--- src/rtl/seqdet_pkg.sv ---
// Shared constants and helpers for the programmable serial sequence detector.
// Output modes, default reset pattern and the state-width helper live here.
package seqdet_pkg;

    localparam int         MODE_MEALY  = 0;
    localparam int         MODE_MOORE  = 1;
    localparam logic [2:0] DEF_PATTERN = 3'b101;

    function automatic int state_w(input int pat_w);
        return $clog2(pat_w + 1);
    endfunction

endpackage

--- src/rtl/seqdet_prefix_match.sv ---
// Combinational suffix/prefix matcher: longest pattern prefix ending the candidate stream
// (valid history bits followed by the incoming bit), plus the overlap fallback length.
module seqdet_prefix_match
    import seqdet_pkg::*;
#(
    parameter  int PAT_W = 3,
    localparam int SW    = state_w(PAT_W)
) (
    input  logic [PAT_W-2:0] i_hist,
    input  logic [SW-1:0]    i_fill,
    input  logic             i_bit,
    input  logic [PAT_W-1:0] i_pattern,
    input  logic [SW-1:0]    i_state,
    output logic [SW-1:0]    o_nxt,
    output logic [SW-1:0]    o_fallback
);

    logic [PAT_W-1:0] w_window;
    int               w_lim;
    logic             w_eq;

    // Scan every length; the last qualifying length wins, so the result is the longest match.
    always_comb begin
        w_window   = {i_hist, i_bit};
        w_lim      = int'(i_state) + 1;
        w_lim      = ((int'(i_fill) + 1) < w_lim) ? (int'(i_fill) + 1) : w_lim;
        o_nxt      = '0;
        o_fallback = '0;
        w_eq       = 1'b0;
        for (int k = 1; k <= PAT_W; k++) begin
            w_eq = (k <= w_lim);
            for (int i = 0; i < k; i++) begin
                w_eq = w_eq & (i_pattern[PAT_W-1-i] == w_window[k-1-i]);
            end
            o_nxt      = w_eq ? SW'(k) : o_nxt;
            o_fallback = (w_eq && (k < PAT_W)) ? SW'(k) : o_fallback;
        end
    end

endmodule

--- src/rtl/seqdet_prog_mealy_moore.sv ---
// Runtime-programmable serial sequence detector with selectable Mealy/Moore output.
// Optional match counter is built only when SEQDET_MATCH_COUNT_EN is defined.
module seqdet_prog_mealy_moore
    import seqdet_pkg::*;
#(
    parameter  int               PAT_W   = 3,
    parameter  logic [PAT_W-1:0] PAT_RST = PAT_W'(DEF_PATTERN),
    parameter  bit               OVL_RST = 1'b1,
    parameter  int               MOORE   = MODE_MEALY,
    parameter  int               CNT_W   = 8,
    localparam int               SW      = state_w(PAT_W)
) (
    input  logic             clk,
    input  logic             rst,
    input  logic             in_valid,
    input  logic             in_bit,
    input  logic             cfg_we,
    input  logic [PAT_W-1:0] cfg_pattern,
    input  logic             cfg_overlap,
    output logic [SW-1:0]    state,
    output logic             match
`ifdef SEQDET_MATCH_COUNT_EN
    ,
    output logic [CNT_W-1:0] match_cnt
`endif
);

    logic [PAT_W-1:0] r_pattern;
    logic [PAT_W-1:0] w_pattern_nxt;
    logic             r_ovl;
    logic             w_ovl_nxt;
    logic [PAT_W-2:0] r_hist;
    logic [PAT_W-2:0] w_hist_nxt;
    logic [SW-1:0]    r_fill;
    logic [SW-1:0]    w_fill_nxt;
    logic [SW-1:0]    r_state;
    logic [SW-1:0]    w_state_nxt;
    logic [SW-1:0]    w_nxt;
    logic [SW-1:0]    w_fallback;
    logic             w_accept;
    logic             w_hit;

    seqdet_prefix_match #(
        .PAT_W (PAT_W)
    ) u_prefix_match (
        .i_hist     (r_hist),
        .i_fill     (r_fill),
        .i_bit      (in_bit),
        .i_pattern  (r_pattern),
        .i_state    (r_state),
        .o_nxt      (w_nxt),
        .o_fallback (w_fallback)
    );

    // A configuration write discards any concurrent bit.
    assign w_accept = in_valid & ~cfg_we;
    assign w_hit    = w_accept & (w_nxt == SW'(PAT_W));

    // Next-state logic: reconfiguration, bit acceptance with overlap handling, or hold.
    always_comb begin
        w_pattern_nxt = r_pattern;
        w_ovl_nxt     = r_ovl;
        w_hist_nxt    = r_hist;
        w_fill_nxt    = r_fill;
        w_state_nxt   = r_state;
        if (cfg_we) begin
            w_pattern_nxt = cfg_pattern;
            w_ovl_nxt     = cfg_overlap;
            w_state_nxt   = '0;
            w_fill_nxt    = '0;
        end else if (in_valid) begin
            w_hist_nxt = (PAT_W-1)'({r_hist, in_bit});
            w_fill_nxt = (r_fill == SW'(PAT_W - 1)) ? r_fill : (r_fill + SW'(1));
            if (!w_hit) begin
                w_state_nxt = w_nxt;
            end else if (r_ovl) begin
                w_state_nxt = w_fallback;
            end else begin
                // Non-overlapping: nothing up to and including the match may seed the next one.
                w_state_nxt = '0;
                w_fill_nxt  = '0;
            end
        end else begin
            w_state_nxt = r_state;
        end
    end

    // State, history and configuration registers.
    always_ff @(posedge clk or posedge rst) begin
        if (rst) begin
            r_pattern <= PAT_RST;
            r_ovl     <= OVL_RST;
            r_hist    <= '0;
            r_fill    <= '0;
            r_state   <= '0;
        end else begin
            r_pattern <= w_pattern_nxt;
            r_ovl     <= w_ovl_nxt;
            r_hist    <= w_hist_nxt;
            r_fill    <= w_fill_nxt;
            r_state   <= w_state_nxt;
        end
    end

    assign state = r_state;

    generate
        if (MOORE == MODE_MOORE) begin : g_moore
            logic r_match;

            // Moore output: the hit is presented in the cycle after the final bit.
            always_ff @(posedge clk or posedge rst) begin
                if (rst) begin
                    r_match <= 1'b0;
                end else begin
                    r_match <= w_hit;
                end
            end

            assign match = r_match;
        end else begin : g_mealy
            assign match = w_hit;
        end
    endgenerate

`ifdef SEQDET_MATCH_COUNT_EN
    logic [CNT_W-1:0] r_cnt;

    // Saturating hit counter, cleared by reconfiguration.
    always_ff @(posedge clk or posedge rst) begin
        if (rst) begin
            r_cnt <= '0;
        end else if (cfg_we) begin
            r_cnt <= '0;
        end else if (w_hit && (r_cnt != {CNT_W{1'b1}})) begin
            r_cnt <= r_cnt + CNT_W'(1);
        end else begin
            r_cnt <= r_cnt;
        end
    end

    assign match_cnt = r_cnt;
`endif

endmodule

--- config.mk ---
export PLATFORM = ihp-sg13g2
export DESIGN_NAME = seqdet_prog_mealy_moore
export DESIGN_NICKNAME = d
export VERILOG_FILES = /design/src/rtl/seqdet_pkg.sv /design/src/rtl/seqdet_prefix_match.sv /design/src/rtl/seqdet_prog_mealy_moore.sv
export SDC_FILE = /design/constraint.sdc
export NUM_CORES = 1
export LEC_CHECK = 0
export BUFFER_PORTS_ARGS = -buffer_cell sg13g2_buf_4
export CELL_PAD_IN_SITES_DETAIL_PLACEMENT = 2
export CELL_PAD_IN_SITES_GLOBAL_PLACEMENT = 2
export CORE_AREA = 25 25 88 91
export DETAILED_ROUTE_END_ITERATION = 10
export DIE_AREA = 0 0 113 116
export HOLD_SLACK_MARGIN = 0.08
export PLACE_DENSITY_LB_ADDON = 0.1
export SETUP_SLACK_MARGIN = 0.3
export SYNTH_ARGS = -nofsm -noshare
export SYNTH_HDL_FRONTEND = slang
export SYNTH_SLANG_ARGS = --single-unit
--- constraint.sdc ---
create_clock -name clk -period 1.8 [get_ports clk]
set_clock_uncertainty 0.2 [all_clocks]
set_input_delay 0.36 -clock clk [delete_from_list [all_inputs] [get_ports clk]]
set_output_delay 0.36 -clock clk [all_outputs]
set_load 0.005 [all_outputs]
# == Word level (Yosys, flattened, before mapping) ==
# Index checks and enable logic that the tools add are counted.
# word_totals
reg_bits,10
input_bits,9
out_inout_bits,3
# op_classes
add_sub_neg,3
magnitude_cmp,4
n_eq_ne,8
n_mux,13
bitwise,9
n_reduce_logical,2
# op_table
operator,count
<= comparator 3 x 32 -> 1 bit (first input constant),2
<= comparator 2 x 32 -> 1 bit (first input constant),1
less-than comparator 32 bit,1
2-to-1 mux 32 bit,1
2-to-1 mux 2 bit,11
bitwise AND 1 bit,8
adder 2 x 1 -> 3 bit (second input constant),2
equality test 1 bit,6
equality test 2 bit (second input constant),2
adder 2 x 1 -> 2 bit (second input constant),1
AND reduction 2 bit,1
nonzero test 2 bit,1
2-to-1 mux 1 bit,1
inverter 1 bit,1

# == Longest topological paths before layout ==
# Gate-level depths: netlist of the first run.
# depth
depth_word,13
depth_mapped,4

# == Cells and area by module ==
# A second synthesis of the first run with hierarchy kept.
# unflattened
hier_cells,65
area_unflattened_um2,1039.7
# by_module_without_submodules
module,instances,cells_per_inst,area_per_inst_um2,seq_area_each_um2
seqdet_prog_mealy_moore,1,47,851.0,489.9
seqdet_prefix_match,1,18,188.7,0.0

# == Least setup slack after synthesis of the first run ==
# Ideal clock, no wire load.
# synth_path
path_type,input-to-output
from,input port in_bit
to,output port match
t_arrival_ns,0.668
path_slack_ns,0.572
path_stages,3
n_path_buf,0
path_cell_list,xor2_1 nand3_1 nor3_1
# synth_via
elab_chain_cells,7
# synth_rtl
item,line_no,source
"start, declared",seqdet_prog_mealy_moore.sv:16,"input logic in_bit,"
equality test 1 bit,seqdet_prefix_match.sv:33,w_eq = w_eq & (i_pattern[PAT_W-1-i] == w_window[k-1-i]);
bitwise AND 1 bit,seqdet_prefix_match.sv:33,
2-to-1 mux 1 bit,seqdet_prefix_match.sv:35,o_nxt = w_eq ? SW'(k) : o_nxt;
2-to-1 mux 2 bit,seqdet_prefix_match.sv:35,
2-to-1 mux 2 bit *,seqdet_prefix_match.sv:35,
equality test 2 bit *,seqdet_prog_mealy_moore.sv:57,assign w_hit = w_accept & (w_nxt == SW'(PAT_W));
bitwise AND 1 bit *,seqdet_prog_mealy_moore.sv:57,
"end, declared",seqdet_prog_mealy_moore.sv:21,output logic match
# Mark *: on every way between the ends. The rest lies on a longest branch, timed or not.

# == Worst setup path after layout of the first run ==
# Same ends and word-level chain as after synthesis.

==> results of run 1 <==
## repair_timing
| item | in CTS | in global routing |
|---|---|---|
| pin swaps | 0 | 3 |
| setup buffers | 0 | 7 |
| endpoints found under the hold margin | 0 | 0 |
| resized for setup | 2 | 2 |
| setup endpoints to repair | 1 | 1 |
| gates cloned | 0 | 0 |
## where the power goes
group | total [uW] | switching [uW] | internal, uW
Combinational | 71.5 | 31.9 | 39.5
Clock | 82.1 | 48.7 | 33.3
Sequential | 337 | 13.5 | 324
Total | 491 | 94.1 | 396
## registers in the layout, indices dropped and copies added (netlist names)
register	count
state	2
r_hist	2
r_fill	2
r_pattern	3
r_ovl	1
## cells by family after synthesis
logic type	Yosys count	synth area share, %
AOI/OAI and AO/OA	9	8.68
xor gates and xnor gates	5	7.55
buffers and inverters	4	3.21
DFF	10	50.9
muxes	3	5.85
and+or+nand+nor	25	23.8
## routing by layer
| layer | vias up | track usage [%] |
|---|---|---|
| Metal5 | - | 0 |
| Metal4 | 0 | 0 |
| Metal3 | 4 | 3.30 |
| Metal2 | 195 | 6.54 |
| Metal1 | 251 | - |
## placed cells by master, fill, tap and decap left out, drive strengths merged, types with 2 or more instances in the layout
cell,synthesis,routed
nand2,2,2
nor2b,2,2
nor3,2,2
nand2b,2,2
nor2,6,6
or2,2,2
buf,1,23
nand4,2,2
inv,3,3
mux2,3,3
dfrbpq,10,10
xor2,3,3
nand3,4,4
xnor2,2,2
a21oi,7,7
## final timing paths
check	startpoint	to	slack (ns)	cells past startpoint
worst max-delay path	in_bit	match	0.35	5
worst min-delay path	r_ovl	r_ovl	0.12	2
worst max register to register	r_hist[0]	state[1]	0.73	5
worst min register to register	r_ovl	r_ovl	0.12	2
max in group asynchronous	rst	r_pattern[0]	0.84	3
min in group asynchronous	rst	r_hist[1]	0.29	2
## metrics by stage
stage / instances / area [sq um] / util (%) / total power [uW] / setup WS, ns
after floorplan: 56 / 962 / - / 378 / 0.572
after global placement: 68 / 1120 / 28.0 / 403 / 0.311
after detailed placement: 68 / 1120 / 28.0 / 404 / 0.304
after CTS: 71 / 1150 / 28.7 / 487 / 0.305
after global routing: 78 / 1210 / 30.2 / 514 / 0.301
final: 78 / 1210 / 30.2 / 491 / 0.349
## area by class of cell
class / count / area [sq um] / share of cell area, %
clock buffers: 3 / 27.2 / 2.25
multi-input cells: 42 / 448 / 37.0
inverters: 3 / 16.3 / 1.35
repair buffers: 20 / 225 / 18.6
flip-flops and latches: 10 / 495 / 40.9
## critical path, cell delays in order
cell	delay, ns
buf_4	0.08
xor2_1	0.12
nand3_1	0.11
nor3_2	0.10
buf_4	0.11
## cell usage after synthesis, types with 2 or more instances
cell      instances  area share [%]
a21oi_1           7             6.6
dfrbpq_1         10              51
inv_1             3             1.7
mux2_1            2             3.8
nand2_1           2             1.5
nand2b_1          2             1.9
nand3_1           4             3.8
nand4_1           2             2.3
nor2_1            6             4.5
nor2b_1           2             1.9
nor3_1            2             1.9
or2_1             2             1.9
xnor2_1           2             3.0
xor2_1            3             4.5
==> run summary, run 1 <==
initial antenna violation count -> 0
Synth Register Bits -> 10
sequential share of the synthesized area -> 50.9%
Core ar. -> 4010 sq um
Max Clk Rate -> 689 MHz
max-cap violations -> 0
number of I/O pins -> 12
PortBufs -> 11
total track usage -> 2.38%
largest net degree at the start of global routing -> 9
# nets final -> 89
Antenna diodes -> 0
status -> finished clean
RSZ-0062 raised after global routing -> no
Final Max Tran Viols -> 0
CP arrival -> 0.89 ns
Leak Pwr -> 0.176 uW
full die area -> 13,100 sq um
total grt overflow -> 0
Metal4 Wirelength -> 20 um
Rows -> 17
Die Ht -> 116 um
worst hold path type -> reg2reg
WL Metal2 -> 1280 um
Slew @ Worst Pin -> 0.202 ns
DRC errors left -> 0
Clk Latency, worst-skew pair -> 0.16 ns
sink count of the clock tree -> 10
Primary FF master, synth -> dfrbpq_1
CP required -> 1.24 ns
routed len/inst -> 26.6 um
starting density of the core -> 24.0%
Hold Fails Final Rpt -> 0
Top Layer Used -> Metal4
post-synthesis cell area -> 962 sq um
share of layout cells above drive strength 1 -> 24.4%
Final ANT Viol Nets -> 0
tapcells inserted -> 0
CP Launch Type -> primary input
Crit Path Class -> in2out
CP Capture Type -> primary output
CTS tree -> built
via density per instance -> 5.77
via count -> 450
CTS root buf -> buf_2
DPL Wire Length -> 1640 um
clock tree buffer depth -> 2
Syn-to-layout area delta -> 26.0%
Max IR drop VDD -> 5.07 mV
relative slew slack -> 92.0%
Netlist cell types -> 21
Placer Congestion -> 0.457
Die X -> 113 um
routed wire length -> 2080 um
first-pass GRT wire length -> 3380 um
Metal3 WL -> 773 um
Tmin final -> 1.45 ns
DRT iter0 DRCs -> 17
Max FO, Critical Path -> 5
clk slew on worst S/H paths -> 0.06 ns
H-tree levels -> 1
Cells after Synth -> 56
hold slack -> 0.118 ns
crit share post-route -> 80.6%
syn_nets -> 65
setup TNS -> 0 ns
TritonCTS buffer count -> 3
Synth Warn # -> 1
Fillers -> 294
vias in the first global route -> 480
pins over their fanout limit -> 0
Post-CTS Hold Fix Bufs -> 0
Pwr Density -> 405 nW/um^2
setup violators final -> 0
Initial DRT Pass Iterations -> 4
average size of a mapped cell -> 17.2 sq um
(Power assumes the default switching activity.)
==> run 2, diff against run 1 <==
--- a/config.mk
+++ b/config.mk
@@ -5,6 +5,7 @@
 export SDC_FILE = /design/constraint.sdc
 export NUM_CORES = 1
 export LEC_CHECK = 0
+export ABC_AREA = 1
 export BUFFER_PORTS_ARGS = -buffer_cell sg13g2_buf_4
 export CELL_PAD_IN_SITES_DETAIL_PLACEMENT = 2
 export CELL_PAD_IN_SITES_GLOBAL_PLACEMENT = 2
==> constraint.sdc (replaced) <==
create_clock -name clk -period 1.4 [get_ports clk]
set_clock_uncertainty 0.2 [all_clocks]
set_input_delay 0.28 -clock clk [delete_from_list [all_inputs] [get_ports clk]]
set_output_delay 0.28 -clock clk [all_outputs]
set_load 0.005 [all_outputs]
==> run 2 against run 1 <==
Via count fell by 5.6%; hold slack worse by 0.010 ns; wire length shrank 4.1%; final cell count increased by 10%; setup slack got worse by 0.20 ns; first-iteration DRC count unchanged; clock power up 29%; count of clock-buffer cells in the layout did not move; power up 27%; global-route usage rose by 0.086 points; sequential cell count did not move; register-to-register slack worse by 0.43 ns.
==> run summary, run 2 <==
worst hold path type -> in2reg
Max IR drop VDD -> 3.40 mV
Die X -> 113 um
Metal4 Wirelength -> 0 um
WL Metal2 -> 1090 um
routed wire length -> 1990 um
CP Capture Type -> primary output
max reg flops -> 3
CP Launch Type -> register
CP arrival -> 0.77 ns
Synth Register Bits -> 10
crit share post-route -> 89.6%
Synth Warn # -> 1
Finished Core Util -> 32.0%
post-synthesis cell area -> 978 sq um
Metal3 WL -> 896 um
Max Clk Rate -> 797 MHz
max-cap violations -> 0
pins over their fanout limit -> 0
sink count of the clock tree -> 10
Syn-to-layout area delta -> 31.4%
Tmin final -> 1.25 ns
vias in the first global route -> 515
total grt overflow -> 0
R2R setup slack -> 0.30 ns
Final ANT Viol Nets -> 0
Slew @ Worst Pin -> 0.234 ns
PortBufs -> 11
most used cell, CP -> nand2_2
DRC errors left -> 0
Crit-path slowest cell -> dfrbpq_2
Worst path max stage delay -> 0.21 ns
Rows -> 17
critical path's top delay family -> simple AND/OR/NAND/NOR gates
Reg with most FFs -> r_pattern
DPL Wire Length -> 1550 um
Die Ht -> 116 um
starting density of the core -> 24.4%
share of layout cells above drive strength 1 -> 37.2%
Clk Latency, worst-skew pair -> 0.17 ns
DRT iter0 DRCs -> 17
largest net degree at the start of global routing -> 9
Final Max Tran Viols -> 0
number of I/O pins -> 12
CTS root buf -> buf_2
sequential share of the synthesized area -> 50.1%
clock tree buffer depth -> 2
via count -> 425
Core ar. -> 4010 sq um
CP required -> 0.92 ns
# nets final -> 97
Hold Fails Final Rpt -> 0
first-pass GRT wire length -> 3330 um
Crit Path Class -> reg2out
clk slew on worst S/H paths -> 0.07 ns
syn_nets -> 69
routed len/inst -> 23.2 um
CTS tree -> built
status -> finished clean
Yosys top cell by area -> dfrbpq_1
share of the synthesized area in the top cell type -> 50.1%
Initial DRT Pass Iterations -> 3
Post-synth top cells -> nand2_1 (12), dfrbpq_1 (10), nor2_1 (9)
via density per instance -> 4.94
Buf/Inv on CP -> 2
Primary FF master, synth -> dfrbpq_1
top cells by area, synth -> dfrbpq_1 (50%), nand2_1 (8.9%), nor2_1 (6.7%)
hold slack -> 0.107 ns
total track usage -> 2.47%
setup TNS -> 0 ns
average size of a mapped cell -> 16.3 sq um
cells along the critical path -> nand2_2, inv_2, nor2b_2, nand2_2, nor2_2, buf_4
most common cell in the netlist -> nand2_1
Tot Pwr -> 622 uW
most frequent cells in the layout -> nand2_1 (11), buf_4 (11), nor2_1 (8), buf_1 (8), dfrbpq_2 (6)
RSZ-0062 raised after global routing -> yes
Top Layer Used -> Metal3
Netlist cell types -> 18
Placer Congestion -> 0.470
initial antenna violation count -> 0
full die area -> 13,100 sq um
Pwr Density -> 484 nW/um^2
setup violators final -> 0
relative slew slack -> 90.7%
TritonCTS buffer count -> 3
Antenna diodes -> 0
Cells after Synth -> 60
tapcells inserted -> 0
Leak Pwr -> 0.173 uW
H-tree levels -> 1
Max FO, Critical Path -> 2
run 2: cell type report:
type / instances / area (sq um)
Multi-Input combinational cell: 45 / 448
Inverter: 4 / 23.6
Sequential cell: 10 / 501
Timing Repair Buffer: 24 / 285
Clock buffer: 3 / 27.2
Fill cell: 293 / 2730
run 2: what timing repair did:
item | 4_1_cts | 5_1_grt
gates cloned | 0 | 0
pin swaps | 1 | 1
setup buffers | 7 | 1
hold endpoints to repair | 3 | 0
hold buffers | 3 | 0
endpoints found under the setup margin | 1 | 5
gates resized for setup | 7 | 2
run 2: through the flow:
step / std cells / area, sq um / setup slack [ns]
6_report: 86 / 1280 / 0.146
5_1_grt: 86 / 1280 / 0.0731
4_1_cts: 85 / 1270 / 0.132
3_5_place_dp: 72 / 1130 / 0.153
3_3_place_gp: 72 / 1130 / 0.154
2_1_floorplan: 60 / 978 / 0.350
run 2: worst paths after layout:
kind                                     start           end  cells past startpoint
worst min-delay path            cfg_pattern[1]  r_pattern[1]                      2
worst max-delay path                 r_fill[1]         match                      6
worst max register to register       r_fill[1]      state[1]                     10
worst min register to register           r_ovl         r_ovl                      2
min in group asynchronous                  rst         r_ovl                      2
max in group asynchronous                  rst      state[0]                      3
run 2: routing by layer:
metal   vias up  GRT usage [%]
Metal3        0           4.06
Metal5        -              0
Metal1      249              -
Metal4        0              0
Metal2      176           5.98
run 2: cells by family (layout without fill, tap and decap cells):
logic type / count (synthesis) / count (layout) / synth area share, %
compound gates: 6 / 6 / 5.94
xor+xnor: 7 / 7 / 10.4
buf+inv: 5 / 31 / 4.82
flops: 10 / 10 / 50.1
mux: 1 / 1 / 1.86
simple gates: 31 / 31 / 26.9
run 2: where the power goes:
group / switching, uW / internal (uW)
clock: 63.5 / 42.8
sequential: 11.1 / 413
combinational: 40.9 / 50.1
==> run 3, diff against run 2 <==
--- a/config.mk
+++ b/config.mk
@@ -14,6 +14,7 @@
 export DIE_AREA = 0 0 113 116
 export HOLD_SLACK_MARGIN = 0.08
 export PLACE_DENSITY_LB_ADDON = 0.1
+export RECOVER_POWER = 100
 export SETUP_SLACK_MARGIN = 0.3
 export SYNTH_ARGS = -nofsm -noshare
 export SYNTH_HDL_FRONTEND = slang
==> constraint.sdc (replaced) <==
create_clock -name clk -period 1.4 [get_ports clk]
set_clock_uncertainty 0.2 [all_clocks]
set_input_delay 0.28 -clock clk [delete_from_list [all_inputs] [get_ports clk]]
set_output_delay 0.28 -clock clk [all_outputs]
set_load 0.01 [all_outputs]
==> run 3 against run 2 <==
Power shrank 0.94%; critical path depth unchanged; die area stayed put; final cell count unchanged; critical endpoint unchanged; maximum frequency is 1.1% lower.
==> run summary, run 3 (synthesized netlist as in run 2, its figures left out) <==
Hold Fails Final Rpt -> 0
crit path from -> r_fill[1]
total track usage -> 2.47%
Slew @ Worst Pin -> 0.233 ns
Max FO, Critical Path -> 2
# nets final -> 97
Non-Filler Instances -> 86
RSZ-0062 raised after global routing -> yes
commonest non-fill, non-tap cell in the layout -> nand2_1
TritonCTS buffer count -> 3
pins over their fanout limit -> 0
Leak Pwr -> 0.173 uW
Final ANT Viol Nets -> 0
CP Launch Type -> register
CP required -> 0.92 ns
post-route cell area -> 1260 sq um
DRC errors left -> 0
CTS tree -> built
setup TNS -> 0 ns
Tot Pwr -> 616 uW
via count -> 429
Hold Startpoint -> cfg_pattern[1]
Final Max Tran Viols -> 0
Rows -> 17
clock tree buffer depth -> 2
Syn-to-layout area delta -> 28.9%
Die X -> 113 um
reg-to-reg critical path startpoint -> r_hist[0]
Initial DRT Pass Iterations -> 3
CP arrival -> 0.79 ns
largest net degree at the start of global routing -> 9
share of layout cells above drive strength 1 -> 23.3%
Crit Path Class -> reg2out
setup violators final -> 0
Tmin final -> 1.27 ns
clk slew on worst S/H paths -> 0.06 ns
starting density of the core -> 24.4%
Pwr Density -> 488 nW/um^2
placed instance count -> 72
Clk Latency, worst-skew pair -> 0.16 ns
relative slew slack -> 90.7%
routed wire length -> 1990 um
CP Capture Type -> primary output
via density per instance -> 4.99
Placer Congestion -> 0.470
Die Ht -> 116 um
DRT iter0 DRCs -> 14
Core ar. -> 4010 sq um
number of I/O pins -> 12
vias in the first global route -> 515
Metal4 Wirelength -> 0 um
CTS root buf -> buf_2
WL Metal2 -> 1100 um
Antenna diodes -> 0
worst hold path type -> in2reg
DPL Wire Length -> 1550 um
status -> finished clean
most frequent cells in the layout -> nand2_1 (11), buf_1 (10), nor2_1 (9), dfrbpq_1 (7)
hold slack -> 0.107 ns
crit share post-route -> 90.6%
Fillers -> 296
H-tree levels -> 1
initial antenna violation count -> 0
max-cap violations -> 0
full die area -> 13,100 sq um
routed len/inst -> 23.2 um
Reg with most FFs -> r_pattern
tapcells inserted -> 0
PortBufs -> 11
R2R setup slack -> 0.23 ns
total grt overflow -> 0
Max IR drop VDD -> 3.40 mV
Placed Area -> 1130 sq um
sink count of the clock tree -> 10
Max Clk Rate -> 789 MHz
max reg flops -> 3
Metal3 WL -> 890 um
first-pass GRT wire length -> 3330 um
-- run 3: cell types whose count changed in the layout (fill, tap and decap cells not counted), sizes merged --
cell	change
buf	-5
dlygate4sd2	+5
-- run 3: through the flow --
stage          util [%]  worst slack [ns]
6_report           31.4             0.132
5_1_grt            31.4            0.0396
4_1_cts            31.7             0.128
3_5_place_dp       28.2             0.148
3_3_place_gp       28.2             0.150
2_1_floorplan         -             0.319
-- run 3: metal layers --
metal / part of all wire, % / track usage [%]
Metal2: 55 / 5.98
Metal3: 45 / 4.06
Metal4: 0 / 0
Metal5: 0 / 0
-- run 3: worst max-delay path: stages (launching register included) --
cell	delay [ns]
dfrbpq_1	0.21
nand2_2	0.06
inv_2	0.03
nor2b_2	0.11
nand2_2	0.07
nor2_2	0.05
buf_1	0.10
-- run 3: what timing repair did --
| action | 4_1_cts | 5_1_grt |
|---|---|---|
| gates cloned | 0 | 0 |
| setup buffers | 7 | 1 |
| hold endpoints to repair | 3 | 0 |
| endpoints found under the setup margin | 1 | 5 |
| pin swaps | 1 | 1 |
| hold buffers | 3 | 0 |
| resized for setup | 7 | 2 |
-- run 3: final cells by class --
type | count | area [sq um] | share of cell area (%)
Clock buffer | 3 | 27.2 | 2.16
Sequential cell | 10 | 495 | 39.3
Inverter | 4 | 23.6 | 1.87
Multi-Input combinational cell | 45 | 439 | 34.8
Timing Repair Buffer | 24 | 276 | 21.9
-- run 3: worst paths after layout --
kind | endpoint | depth (start not counted)
hold / removal | r_pattern[1] | 2
setup / recovery | match | 6
min in group asynchronous | r_ovl | 2
max in group asynchronous | state[1] | 3
hold reg to reg | r_ovl | 2
setup reg to reg | state[1] | 9
-- run 3: where the power goes --
part	internal, uW	switching, uW
sequential	412	10.8
combinational	47.8	40.6
clock	42.8	62.1
total	502	114
